--- src/rtl/d_line_step_if.sv ---
// Segment handshake and step-output bundle for the linear interpolator.
// The master drives the segment request and the slave returns step pulses and position.
interface d_line_step_if #(
  parameter int W = 16
);
  logic         start;
  logic [W-1:0] Xe_abs;
  logic [W-1:0] Ye_abs;
  logic         i_Xe_sign;
  logic         i_Ye_sign;
  logic         step_en;
  logic         x_step;
  logic         y_step;
  logic         x_dir;
  logic         y_dir;
  logic         busy;
  logic         done;
  logic [W:0]   steps_left;
  logic [W+1:0] x_pos;
  logic [W+1:0] y_pos;

  modport master (
    output start, Xe_abs, Ye_abs,
    output i_Xe_sign, i_Ye_sign, step_en,
    input  x_step, y_step, x_dir, y_dir,
    input  busy, done, steps_left,
    input  x_pos, y_pos
  );

  modport slave (
    input  start, Xe_abs, Ye_abs,
    input  i_Xe_sign, i_Ye_sign, step_en,
    output x_step, y_step, x_dir, y_dir,
    output busy, done, steps_left,
    output x_pos, y_pos
  );
endinterface

--- src/rtl/d_line_step.sv ---
// Point-by-point comparison linear interpolator.
// Emits one X or Y step per enabled cycle until the segment end point is reached.
module d_line_step #(
  parameter int W = 16
) (
  input logic         pulse_clk,
  input logic         sys_rst_l,
  d_line_step_if.slave io
);
  typedef enum logic [1:0] {
    IDLE,
    LOAD,
    RUN,
    OVER
  } state_t;

  localparam logic [W-1:0] ONE_W = {{(W-1){1'b0}}, 1'b1};
  localparam logic [W:0]   ONE_S = {{W{1'b0}}, 1'b1};
  localparam logic [W+1:0] ONE_P = {{(W+1){1'b0}}, 1'b1};

  state_t              state_q, state_d;
  logic [W-1:0]        xe_q, xe_d;
  logic [W-1:0]        ye_q, ye_d;
  logic [W-1:0]        x_left_q, x_left_d;
  logic [W-1:0]        y_left_q, y_left_d;
  logic [W:0]          steps_left_q, steps_left_d;
  logic signed [W+1:0] f_q, f_d;
  logic [W+1:0]        x_pos_q, x_pos_d;
  logic [W+1:0]        y_pos_q, y_pos_d;
  logic                x_dir_q, x_dir_d;
  logic                y_dir_q, y_dir_d;
  logic                x_step_q, x_step_d;
  logic                y_step_q, y_step_d;
  logic                busy_q, busy_d;
  logic                done_q, done_d;
  logic [W:0]          sum;
  logic                take_x;

  always_comb begin
    state_d      = state_q;
    xe_d         = xe_q;
    ye_d         = ye_q;
    x_left_d     = x_left_q;
    y_left_d     = y_left_q;
    steps_left_d = steps_left_q;
    f_d          = f_q;
    x_pos_d      = x_pos_q;
    y_pos_d      = y_pos_q;
    x_dir_d      = x_dir_q;
    y_dir_d      = y_dir_q;
    x_step_d     = 1'b0;
    y_step_d     = 1'b0;
    done_d       = 1'b0;
    sum          = {1'b0, xe_q} + {1'b0, ye_q};
    take_x       = ((f_q >= 0) && (x_left_q != '0))
                 || (y_left_q == '0);
    case (state_q)
      IDLE: begin
        if (io.start) begin
          xe_d    = io.Xe_abs;
          ye_d    = io.Ye_abs;
          x_dir_d = io.i_Xe_sign;
          y_dir_d = io.i_Ye_sign;
          state_d = LOAD;
        end
      end
      LOAD: begin
        f_d          = '0;
        x_pos_d      = '0;
        y_pos_d      = '0;
        x_left_d     = xe_q;
        y_left_d     = ye_q;
        steps_left_d = sum;
        state_d      = (sum == '0) ? OVER : RUN;
      end
      RUN: begin
        if (io.step_en) begin
          if (take_x) begin
            x_step_d = 1'b1;
            f_d      = f_q - $signed({2'b00, ye_q});
            x_left_d = x_left_q - ONE_W;
            x_pos_d  = x_dir_q ? x_pos_q - ONE_P
                               : x_pos_q + ONE_P;
          end else begin
            y_step_d = 1'b1;
            f_d      = f_q + $signed({2'b00, xe_q});
            y_left_d = y_left_q - ONE_W;
            y_pos_d  = y_dir_q ? y_pos_q - ONE_P
                               : y_pos_q + ONE_P;
          end
          steps_left_d = steps_left_q - ONE_S;
          if (steps_left_q == ONE_S) begin
            state_d = OVER;
          end
        end
      end
      OVER: begin
        done_d  = 1'b1;
        state_d = IDLE;
      end
      default: state_d = IDLE;
    endcase
    busy_d = (state_d != IDLE);
  end

  always_ff @(posedge pulse_clk or negedge sys_rst_l) begin
    if (!sys_rst_l) begin
      state_q      <= IDLE;
      xe_q         <= '0;
      ye_q         <= '0;
      x_left_q     <= '0;
      y_left_q     <= '0;
      steps_left_q <= '0;
      f_q          <= '0;
      x_pos_q      <= '0;
      y_pos_q      <= '0;
      x_dir_q      <= 1'b0;
      y_dir_q      <= 1'b0;
      x_step_q     <= 1'b0;
      y_step_q     <= 1'b0;
      busy_q       <= 1'b0;
      done_q       <= 1'b0;
    end else begin
      state_q      <= state_d;
      xe_q         <= xe_d;
      ye_q         <= ye_d;
      x_left_q     <= x_left_d;
      y_left_q     <= y_left_d;
      steps_left_q <= steps_left_d;
      f_q          <= f_d;
      x_pos_q      <= x_pos_d;
      y_pos_q      <= y_pos_d;
      x_dir_q      <= x_dir_d;
      y_dir_q      <= y_dir_d;
      x_step_q     <= x_step_d;
      y_step_q     <= y_step_d;
      busy_q       <= busy_d;
      done_q       <= done_d;
    end
  end

  assign io.x_step     = x_step_q;
  assign io.y_step     = y_step_q;
  assign io.x_dir      = x_dir_q;
  assign io.y_dir      = y_dir_q;
  assign io.busy       = busy_q;
  assign io.done       = done_q;
  assign io.steps_left = steps_left_q;
  assign io.x_pos      = x_pos_q;
  assign io.y_pos      = y_pos_q;
endmodule

--- src/flat_wrapper.sv ---
// flat-port wrapper written by rule: the top's interface ports become plain ports
module d_line_step_flat 
#(
  parameter int W = 16
)
  (pulse_clk, sys_rst_l, io_start, io_Xe_abs, io_Ye_abs, io_i_Xe_sign, io_i_Ye_sign, io_step_en, io_x_step, io_y_step, io_x_dir, io_y_dir, io_busy, io_done, io_steps_left, io_x_pos, io_y_pos);
  d_line_step_if #(.W(W)) io_i ();
  input logic pulse_clk;
  input logic sys_rst_l;
  input wire logic [$bits(io_i.start)-1:0] io_start;
  input wire logic [$bits(io_i.Xe_abs)-1:0] io_Xe_abs;
  input wire logic [$bits(io_i.Ye_abs)-1:0] io_Ye_abs;
  input wire logic [$bits(io_i.i_Xe_sign)-1:0] io_i_Xe_sign;
  input wire logic [$bits(io_i.i_Ye_sign)-1:0] io_i_Ye_sign;
  input wire logic [$bits(io_i.step_en)-1:0] io_step_en;
  output wire logic [$bits(io_i.x_step)-1:0] io_x_step;
  output wire logic [$bits(io_i.y_step)-1:0] io_y_step;
  output wire logic [$bits(io_i.x_dir)-1:0] io_x_dir;
  output wire logic [$bits(io_i.y_dir)-1:0] io_y_dir;
  output wire logic [$bits(io_i.busy)-1:0] io_busy;
  output wire logic [$bits(io_i.done)-1:0] io_done;
  output wire logic [$bits(io_i.steps_left)-1:0] io_steps_left;
  output wire logic [$bits(io_i.x_pos)-1:0] io_x_pos;
  output wire logic [$bits(io_i.y_pos)-1:0] io_y_pos;
  assign io_i.start = io_start;
  assign io_i.Xe_abs = io_Xe_abs;
  assign io_i.Ye_abs = io_Ye_abs;
  assign io_i.i_Xe_sign = io_i_Xe_sign;
  assign io_i.i_Ye_sign = io_i_Ye_sign;
  assign io_i.step_en = io_step_en;
  assign io_x_step = io_i.x_step;
  assign io_y_step = io_i.y_step;
  assign io_x_dir = io_i.x_dir;
  assign io_y_dir = io_i.y_dir;
  assign io_busy = io_i.busy;
  assign io_done = io_i.done;
  assign io_steps_left = io_i.steps_left;
  assign io_x_pos = io_i.x_pos;
  assign io_y_pos = io_i.y_pos;
  d_line_step #(.W(W)) u_core (.pulse_clk(pulse_clk), .sys_rst_l(sys_rst_l), .io(io_i));
endmodule
--- config.mk ---
export PLATFORM = ihp-sg13g2
export DESIGN_NAME = d_line_step_flat
export DESIGN_NICKNAME = d
export VERILOG_FILES = /design/src/rtl/d_line_step_if.sv /design/src/rtl/d_line_step.sv /design/src/flat_wrapper.sv
export SDC_FILE = /design/constraint.sdc
export NUM_CORES = 1
export LEC_CHECK = 0
export ABC_CLOCK_PERIOD_IN_PS = 3100
export BUFFER_PORTS_ARGS = -buffer_cell sg13g2_buf_2
export CORE_UTILIZATION = 61
export DETAILED_ROUTE_END_ITERATION = 7
export PLACE_DENSITY = 0.83
export SLEW_MARGIN = 20
export SYNTH_ARGS = -nofsm -noshare
export SYNTH_HDL_FRONTEND = slang
export SYNTH_SLANG_ARGS = --single-unit
--- constraint.sdc ---
create_clock -name pulse_clk -period 3.1 [get_ports pulse_clk]
set_input_delay 0.62 -clock pulse_clk [delete_from_list [all_inputs] [get_ports pulse_clk]]
set_output_delay 0.62 -clock pulse_clk [all_outputs]
set_load 0.01 [all_outputs]
After elaboration in Yosys (flattened, before gate mapping) --
Cells that the tools add are included.
Storage, ports and cells: output and inout bits 59, register bits 143, input bits 38, word-level logic and storage cells 76
Operators by class: mux-type cells 31, $lt $le $gt $ge 1, equality and inequality tests 7, add/sub/neg operators 10, reduce and logical (&&, ||, !) cells 12
Operators with widths (number):
- 2-to-1 mux 18 bit | 8
- case mux 18 bit (2 select lines) | 3
- 2-to-1 mux 16 bit | 4
- case mux 16 bit (2 select lines) | 2
- adder 18 x 1 -> 18 bit, second input constant | 2
- subtractor 18 x 1 -> 18 bit, second input constant | 2
- case mux 17 bit (2 select lines) | 1
- subtractor 16 x 1 -> 16 bit, second input constant | 2
- adder 18 x 17 -> 18 bit | 1
- greater-or-equal comparator 18 x 1 -> 1 bit, second input constant | 1
- subtractor 18 x 17 -> 18 bit | 1
- adder 16 x 16 -> 17 bit | 1
- == test 17 x 1 -> 1 bit, second input constant | 1
- zero test 17 bit | 1
- 2-to-1 mux 17 bit | 1
- subtractor 17 x 1 -> 17 bit, second input constant | 1
- zero test 16 bit | 1
- nonzero test 16 bit | 1
- 2-to-1 mux 1 bit | 8
- case mux 2 bit (4 select lines) | 1
- 2-to-1 mux 2 bit | 3
- AND reduction 3 bit | 2
- == test 2 bit, second input constant | 2
- inequality test 2 bit, second input constant | 2
- other kinds (7) | 9

Logic depth before layout (Yosys ltp) --
Gate-level depths: netlist (run 1).
word-level depth 6, gate-level depth with buffers 23

Least setup slack after synthesis (run 1) --
OpenSTA, ideal clock, no wires.
path type reg-to-reg, from register u_core.x_left_q[0], to register u_core.f_q[16], data arrival time 2640 ps, setup time 125 ps, cell stages (with the launch flop) 23, path slack 335 ps, path buffers 6, required time 2975 ps, cells stage by stage dfrbpq_1 > or3_1 > buf_2 > or4_1 > buf_2 > o21ai_1 > buf_2 > mux2_1 > a221oi_1 > buf_2 > nand3b_1 > nand3_1 > buf_2 > a221oi_1 > o21ai_1 > buf_4 > o21ai_1 > nand4_1 > a21oi_2 > nor4_1 > or3_1 > a221oi_1 > o21ai_1
Between the ends: longest elaborated chain between the ends 6
Ends and longest elaborated chain:
- start: declaration | RTL line d_line_step.sv:24 | logic [W-1:0] x_left_q, x_left_d;
- start signal: assignment | RTL line d_line_step.sv:127 | x_left_q <= x_left_d;
- nonzero test 16 bit | RTL line d_line_step.sv:55 | take_x = ((f_q >= 0) && (x_left_q != '0))
- logical AND 1 bit | RTL line d_line_step.sv:55
- logical OR 1 bit | RTL line d_line_step.sv:56 | || (y_left_q == '0);
- 2-to-1 mux 18 bit | RTL line d_line_step.sv:78 | if (take_x) begin
- 2-to-1 mux 18 bit | RTL line d_line_step.sv:77 | if (io.step_en) begin
- case mux 18 bit (2 select lines) | RTL line d_line_step.sv:57 | case (state_q)
- end signal: assignment | RTL line d_line_step.sv:114 | f_q <= '0;
- end signal: assignment | RTL line d_line_step.sv:130 | f_q <= f_d;
- end: declaration | RTL line d_line_step.sv:27 | logic signed [W+1:0] f_q, f_d;
Every way passes these cells. The select of a mux whose other input is x is not followed. A chain may end at the register's enable or synchronous reset.

Worst setup path after layout (run 1) --
from register u_core.xe_q[0], to register u_core.steps_left_q[16], in the netlist u_core.io.steps_left[16]
Between the ends: longest elaborated chain between the ends 2
Ends and longest elaborated chain:
- start: declaration | RTL line d_line_step.sv:22 | logic [W-1:0] xe_q, xe_d;
- start signal: assignment | RTL line d_line_step.sv:109 | xe_q <= '0;
- start signal: assignment | RTL line d_line_step.sv:125 | xe_q <= xe_d;
- adder 16 x 16 -> 17 bit | RTL line d_line_step.sv:54 | sum = {1'b0, xe_q} + {1'b0, ye_q};
- case mux 17 bit (2 select lines) | RTL line d_line_step.sv:57
- end signal: assignment | RTL line d_line_step.sv:129 | steps_left_q <= steps_left_d;
- end: declaration | RTL line d_line_step.sv:26 | logic [W:0] steps_left_q, steps_left_d;
Every way passes these cells.

==> results_dict.tcl, run 1 <==
set metrics [dict create \
    outcome "complete, but fails checks" \
    violations "max-fanout violations" \
    finalHoldViolCount 0 \
    row_count 45 \
    antenna_found_initial 0 \
    synthToLayoutAreaGrowth_pct 14.1 \
    pwr_density_cell_mw_per_mm2 573 \
    setup-violations-final 0 \
    start_util 0.621 \
    p_sw_mw 4.54 \
    p_seq_frac 0.364 \
    portBuffers 96 \
    die_h_um 207 \
    drt-pass1-iter-count 7 \
    synth.area.top_cells "dfrbpq_1 (39%), o21ai_1 (10%), nand2_1 (5.0%)" \
    dp_cells 1404 \
    dr_wl_metal4_mm 3.16 \
    hold_buffers 0 \
    ys_ff_latch 143 \
    ys.flop_type "dfrbpq_1" \
    cp.required_ns 3.31 \
    switching_share 0.382 \
    drtIter0Drc 849 \
    boundaryPins 97 \
    combPwrFrac 0.449 \
    clockPowerShare 0.186 \
    cts.sinks 143 \
    synth_cell_types 33 \
    n_antenna_cell 0 \
    overflow 0 \
    synthTopCellsByCount "o21ai_1 (199), dfrbpq_1 (143), nand2_1 (125)" \
    wl_metal3_mm 17.4 \
    stdcell_count 1478 \
    avgSynthCellArea_um2 13.9 \
    finalInstanceArea_mm2 0.0207 \
    wl_metal2_mm 20.2 \
    core_mm2 0.0292 \
    max_freq_mhz 337 \
    skew_ns 0.00543 \
    grt_pass1_wl_mm 62.8 \
    endpoint_kind "flip-flop" \
    die_w_um 207 \
    peakVddDrop_mv 15.4 \
    syn-num-nets 1345 \
    drive_gt1_frac 0.110 \
    slew_violations 0 \
    drt-total-wl_mm 40.8 \
    synth.most_common_cell "o21ai_1" \
    grt_max_degree 17 \
    clk_pin_slew_ns 0.03 \
    hold_class "flip-flop to flip-flop" \
    via_count 10100 \
    yosys_warnings 1 \
    dieArea_mm2 0.0430 \
    grt_pass1_vias 9446 \
    yosysTopAreaCell "dfrbpq_1" \
    viasPerCell 6.86 \
    cell_internal_pwr_mw 7.33 \
    gp_congestion 0.528 \
    crit_path_max_fanout 7 \
    avgRoutedWirePerCell_um 27.6 \
    synth_top_area_share 0.386 \
    nFillCells 1396 \
    max_slew_margin 0.829 \
    dpl.hpwl_mm 31.0 \
    clock_latency_ns 0.37 \
    p_leak_nw 666 \
    cts_root_buf "buf_8" \
    clockBufferDepth 3 \
    cts_tree "built" \
    post-route-period-util 0.958 \
    tapCellCount 0 \
    tightest_slew_ns 0.429 \
    hold_slack_ns 0.290 \
    critPathKind "flip-flop to flip-flop" \
    power.total_mw 11.9 \
    start_kind "flip-flop" \
    drv_fanout 1 \
    maxCapViolations 0 \
    worstPathArrival_ns 3.18 \
    nNetsFinal 1503 \
    postSynthCellCount 1307 \
    track_usage 0.125 \
    seq_area_frac_synth 0.386 \
    cts_buffers 49 \
    timing.final.crit_period_ns 2.97 \
    postRouteAntennaNets 0 \
    place_area_mm2 0.0190 \
    syn_area_mm2 0.0181 \
    cts_max_level 5 \
    remaining_drc_errors 0 \
]
[worst max-delay path, stage by stage, from the launching register on]
cell and delay [ns]:
dfrbpq_1 0.28, a21oi_1 0.10, o21ai_1 0.19, o21ai_1 0.14
a21oi_1 0.10, a21o_1 0.15, or2_1 0.10, a221oi_1 0.08
buf_2 0.13, o21ai_1 0.22, a21oi_2 0.13, o21ai_1 0.18
a221oi_1 0.19, nor4_2 0.22, nor3_1 0.12, a21oi_1 0.17
o21ai_1 0.09, a221oi_1 0.19
[flip-flops by register name, summed over array words and instances (netlist names)]
signal and flops:
u_core.ye_q 16, u_core.io.x_step 1, u_core.io.steps_left 17, u_core.io.y_step 1, u_core.x_left_q 16, u_core.io.busy 1, u_core.state_q 2, u_core.io.x_pos 18
u_core.io.y_pos 18, u_core.f_q 18, u_core.io.done 1, u_core.io.y_dir 1, u_core.y_left_q 16, u_core.io.x_dir 1, u_core.xe_q 16
[cells in the final DEF, fill, tap and decap left out, types with 6 or more instances in the layout]
cell | synthesis | layout
buf_1 | 107 | 131
nor4_1 | 19 | 15
buf_2 | 13 | 100
a21o_1 | 39 | 39
inv_1 | 57 | 72
buf_8 | 0 | 33
nor2b_1 | 14 | 14
nand4_1 | 11 | 11
dfrbpq_1 | 143 | 143
mux2_1 | 47 | 47
a221oi_1 | 18 | 18
xnor2_1 | 54 | 54
xor2_1 | 21 | 21
o21ai_1 | 199 | 199
nand3b_1 | 8 | 8
a21oi_1 | 90 | 89
nor3_1 | 62 | 61
a22oi_1 | 34 | 34
buf_16 | 0 | 16
and2_1 | 33 | 32
nand2_1 | 125 | 125
nand2b_1 | 25 | 25
or2_1 | 17 | 17
and3_1 | 6 | 6
nand3_1 | 22 | 22
nor2_1 | 111 | 111
or3_1 | 10 | 10
or4_1 | 9 | 9
[repair_timing]
| action | 4_1_cts | 5_1_grt |
|---|---|---|
| endpoints found under the setup margin | 2 | 9 |
| pin swaps | 1 | 13 |
| gates resized for setup | 0 | 8 |
| setup buffers | 1 | 9 |
[layer usage]
metal / part of all wire / global-route usage / vias to the layer above
Metal1: - / - / 4952
Metal2: 0.50 / 0.314 / 4676
Metal3: 0.43 / 0.191 / 504
Metal4: 0.077 / 0.00818 / 8
Metal5: 0.00078 / 0 / -
[cells by family after synthesis]
kind of cell | after synthesis | synth area share
AND/OR/NAND/NOR | 479 | 0.229
AO/OA/AOI/OAI | 382 | 0.208
buffers and inverters | 181 | 0.0696
flip-flops | 143 | 0.386
XOR/XNOR | 75 | 0.0600
multiplexers | 47 | 0.0470
[cell type report]
| cell class | count | area (µm²) | share of cell area |
|---|---|---|---|
| Timing Repair Buffer | 231 | 1860 | 0.0898 |
| Sequential cell | 143 | 7010 | 0.339 |
| Clock buffer | 49 | 1500 | 0.0727 |
| Multi-Input combinational cell | 983 | 9930 | 0.480 |
| Inverter | 57 | 310 | 0.0150 |
| Clock inverter | 15 | 81.6 | 0.00395 |
[metrics by stage]
| stage | setup slack [ns] | utilization | setup TNS, ns |
|---|---|---|---|
| 4_1_cts | 0.0721 | 0.704 | 0 |
| 3_3_place_gp | 0.150 | 0.649 | 0 |
| 6_report | 0.131 | 0.708 | 0 |
| 3_5_place_dp | 0.0298 | 0.649 | 0 |
| 5_1_grt | -0.0319 | 0.708 | -0.0798 |
| 2_1_floorplan | 0.335 | - | 0 |
[power by group through the flow]
| stage | sequential, mW | clock, mW | combinational [mW] |
|---|---|---|---|
| 3_5_place_dp | 4.33 | 0 | 5.09 |
| 4_1_cts | 4.31 | 2.22 | 5.16 |
| 2_1_floorplan | 3.98 | 0 | 4.05 |
| 6_report | 4.32 | 2.21 | 5.33 |
| 5_1_grt | 4.41 | 2.31 | 5.83 |
| 3_3_place_gp | 4.30 | 0 | 4.93 |
[final timing paths]
check / startpoint / to / slack [ns] / cells past startpoint
worst min-delay path: u_core.io.x_pos[17] / u_core.io.x_pos[17] / 0.29 / 1
worst min register to register: u_core.io.x_pos[17] / u_core.io.x_pos[17] / 0.29 / 1
min in group asynchronous: sys_rst_l / u_core.io.steps_left[1] / 0.51 / 1
worst max register to register: u_core.xe_q[0] / u_core.io.steps_left[16] / 0.13 / 17
max in group asynchronous: sys_rst_l / u_core.io.y_pos[4] / 1.76 / 4
worst max-delay path: u_core.xe_q[0] / u_core.io.steps_left[16] / 0.13 / 17
Note: power is estimated with default switching activity, not from simulation.
==> inputs of run 2 (changes only) <==
Settings changed: CORE_UTILIZATION 61 to 35, PLACE_DENSITY 0.83 to unset.
==> results_dict.tcl, run 2 (synthesized netlist as in run 1, its figures left out) <==
set metrics [dict create \
    outcome "complete, but fails checks" \
    violations "max-fanout violations" \
    die_w_um 263 \
    drv_fanout 1 \
    crit_path_max_fanout 7 \
    n_antenna_cell 0 \
    setup-violations-final 0 \
    postRouteAntennaNets 0 \
    max_stage_delay_ns 0.22 \
    finalHoldViolCount 0 \
    avgRoutedWirePerCell_um 28.5 \
    nFillCells 3167 \
    grt_max_degree 17 \
    grt_pass1_vias 9591 \
    cts_max_level 5 \
    cell_internal_pwr_mw 7.37 \
    portBuffers 96 \
    start_kind "flip-flop" \
    critPathKind "flip-flop to flip-flop" \
    drt-total-wl_mm 42.4 \
    combPwrFrac 0.451 \
    cts_tree "built" \
    track_usage 0.0800 \
    max_slew_margin 0.858 \
    post-route-util 0.410 \
    clockPowerShare 0.188 \
    start_util 0.358 \
    viasPerCell 6.62 \
    switching_share 0.380 \
    core_mm2 0.0506 \
    pwr_density_cell_mw_per_mm2 572 \
    cts_buffers 49 \
    cpMaxStageDelayCell "or4_1" \
    cts_root_buf "buf_8" \
    endpoint_kind "flip-flop" \
    dpl.hpwl_mm 33.1 \
    row_count 59 \
    seq_area_mm2 0.00701 \
    tightest_slew_ns 0.355 \
    multi_input_area_mm2 0.00989 \
    layout_commonest_cell "o21ai_1" \
    drtIter0Drc 582 \
    tapCellCount 0 \
    via_count 9862 \
    post-route-period-util 0.940 \
    worstPathArrival_ns 3.17 \
    p_seq_frac 0.360 \
    gp_congestion 0.487 \
    stdcell_count 1489 \
    hold_buffers 0 \
    dp_cells 1411 \
    p_sw_mw 4.51 \
    setup_tns_ns 0 \
    remaining_drc_errors 0 \
    clock_latency_ns 0.37 \
    synthToLayoutAreaGrowth_pct 14.4 \
    hold_class "flip-flop to flip-flop" \
    dieArea_mm2 0.0690 \
    cp_common_cell "o21ai_1" \
    max_freq_mhz 343 \
    timing.final.crit_period_ns 2.91 \
    crit_chain "or3_1, or4_1, o21ai_1, buf_2, mux2_1, a221oi_1, nand3b_1, nand4_1, a221oi_1, o21ai_1, o21ai_1, nand4_1, a21o_2, nand3_1, a22oi_1, a22oi_1, a21o_1" \
    nNetsFinal 1514 \
    peakVddDrop_mv 12.5 \
    drt-pass1-iter-count 5 \
    clockBufferDepth 3 \
    grt_pass1_wl_mm 65.4 \
    rsz0062_at_grt "true" \
    die_h_um 263 \
    cts.sinks 143 \
    maxCapViolations 0 \
    antenna_found_initial 0 \
    skew_ns 0.00682 \
    overflow 0 \
    mostFrequentLayoutCells "o21ai_1 (199), dfrbpq_1 (143), buf_1 (137)" \
    cp.required_ns 3.36 \
    clk_pin_slew_ns 0.03 \
    drive_gt1_frac 0.110 \
    p_leak_nw 1980 \
    boundaryPins 97 \
    slew_violations 0 \
]
-- run 2: changes by cell type in the layout (fill, tap and decap cells not counted), moves of 3 or more --
| cell | previous run | this run |
|---|---|---|
| buf_1 | 131 | 137 |
| buf_2 | 100 | 103 |
| nor4_1 | 15 | 18 |
| nor4_2 | 5 | 2 |
-- run 2: power groups by stage --
stage / Combinational, mW / Clock (mW) / Sequential (mW)
final: 5.36 / 2.24 / 4.28
after global routing: 5.97 / 2.35 / 4.38
after CTS: 5.27 / 2.26 / 4.28
after detailed placement: 5.23 / 0 / 4.30
after global placement: 5.14 / 0 / 4.28
after floorplan: 4.05 / 0 / 3.98
-- run 2: layout make-up --
class,instances,share of cell area
repair buffers,242,0.0947
flip-flops and latches,143,0.337
inverters,57,0.0149
multi-input cells,983,0.477
clock buffers,49,0.0724
clock inverters,15,0.00393
-- run 2: worst max-delay path, delay by kind of cell (launching register included) --
kind,cells,cell delay [ns]
buffers and inverters,1,0.15
muxes,1,0.17
DFF,1,0.21
AOI/OAI and AO/OA,9,1.28
and+or+nand+nor,6,1.00
-- run 2: through the flow --
| step | cell area [µm²] | total power [mW] | hold WS, ns | worst slack (ns) |
|---|---|---|---|---|
| 3_3_place_gp | 19000 | 9.42 | 0.284 | 0.194 |
| 4_1_cts | 20600 | 11.8 | 0.303 | 0.115 |
| 5_1_grt | 20800 | 12.7 | 0.322 | -0.0134 |
| 6_report | 20800 | 11.9 | 0.298 | 0.187 |
| 3_5_place_dp | 19000 | 9.53 | 0.293 | 0.159 |
| 2_1_floorplan | 18100 | 8.03 | 0.268 | 0.335 |
-- run 2: worst paths after layout --
kind | cells past startpoint | slack [ns] | to | start
worst max-delay path | 17 | 0.19 | u_core.f_q[17] | u_core.x_left_q[0]
worst min-delay path | 1 | 0.30 | u_core.f_q[8] | u_core.f_q[8]
worst max register to register | 17 | 0.19 | u_core.f_q[17] | u_core.x_left_q[0]
worst min register to register | 1 | 0.30 | u_core.f_q[8] | u_core.f_q[8]
max in group asynchronous | 4 | 1.82 | u_core.f_q[16] | sys_rst_l
min in group asynchronous | 2 | 0.66 | u_core.ye_q[1] | sys_rst_l
-- run 2: metal layers --
layer,global-route usage,vias to the layer above,wire length (µm)
Metal1,-,4979,-
Metal4,0.00662,2,2460
Metal3,0.124,315,18400
Metal5,0,-,20
Metal2,0.197,4566,21600
-- run 2: timing repair --
| item | in CTS | in global routing |
|---|---|---|
| gates resized for setup | 0 | 4 |
| hold endpoints to repair | 0 | 0 |
| endpoints found under the setup margin | 0 | 7 |
| setup buffers | 0 | 14 |
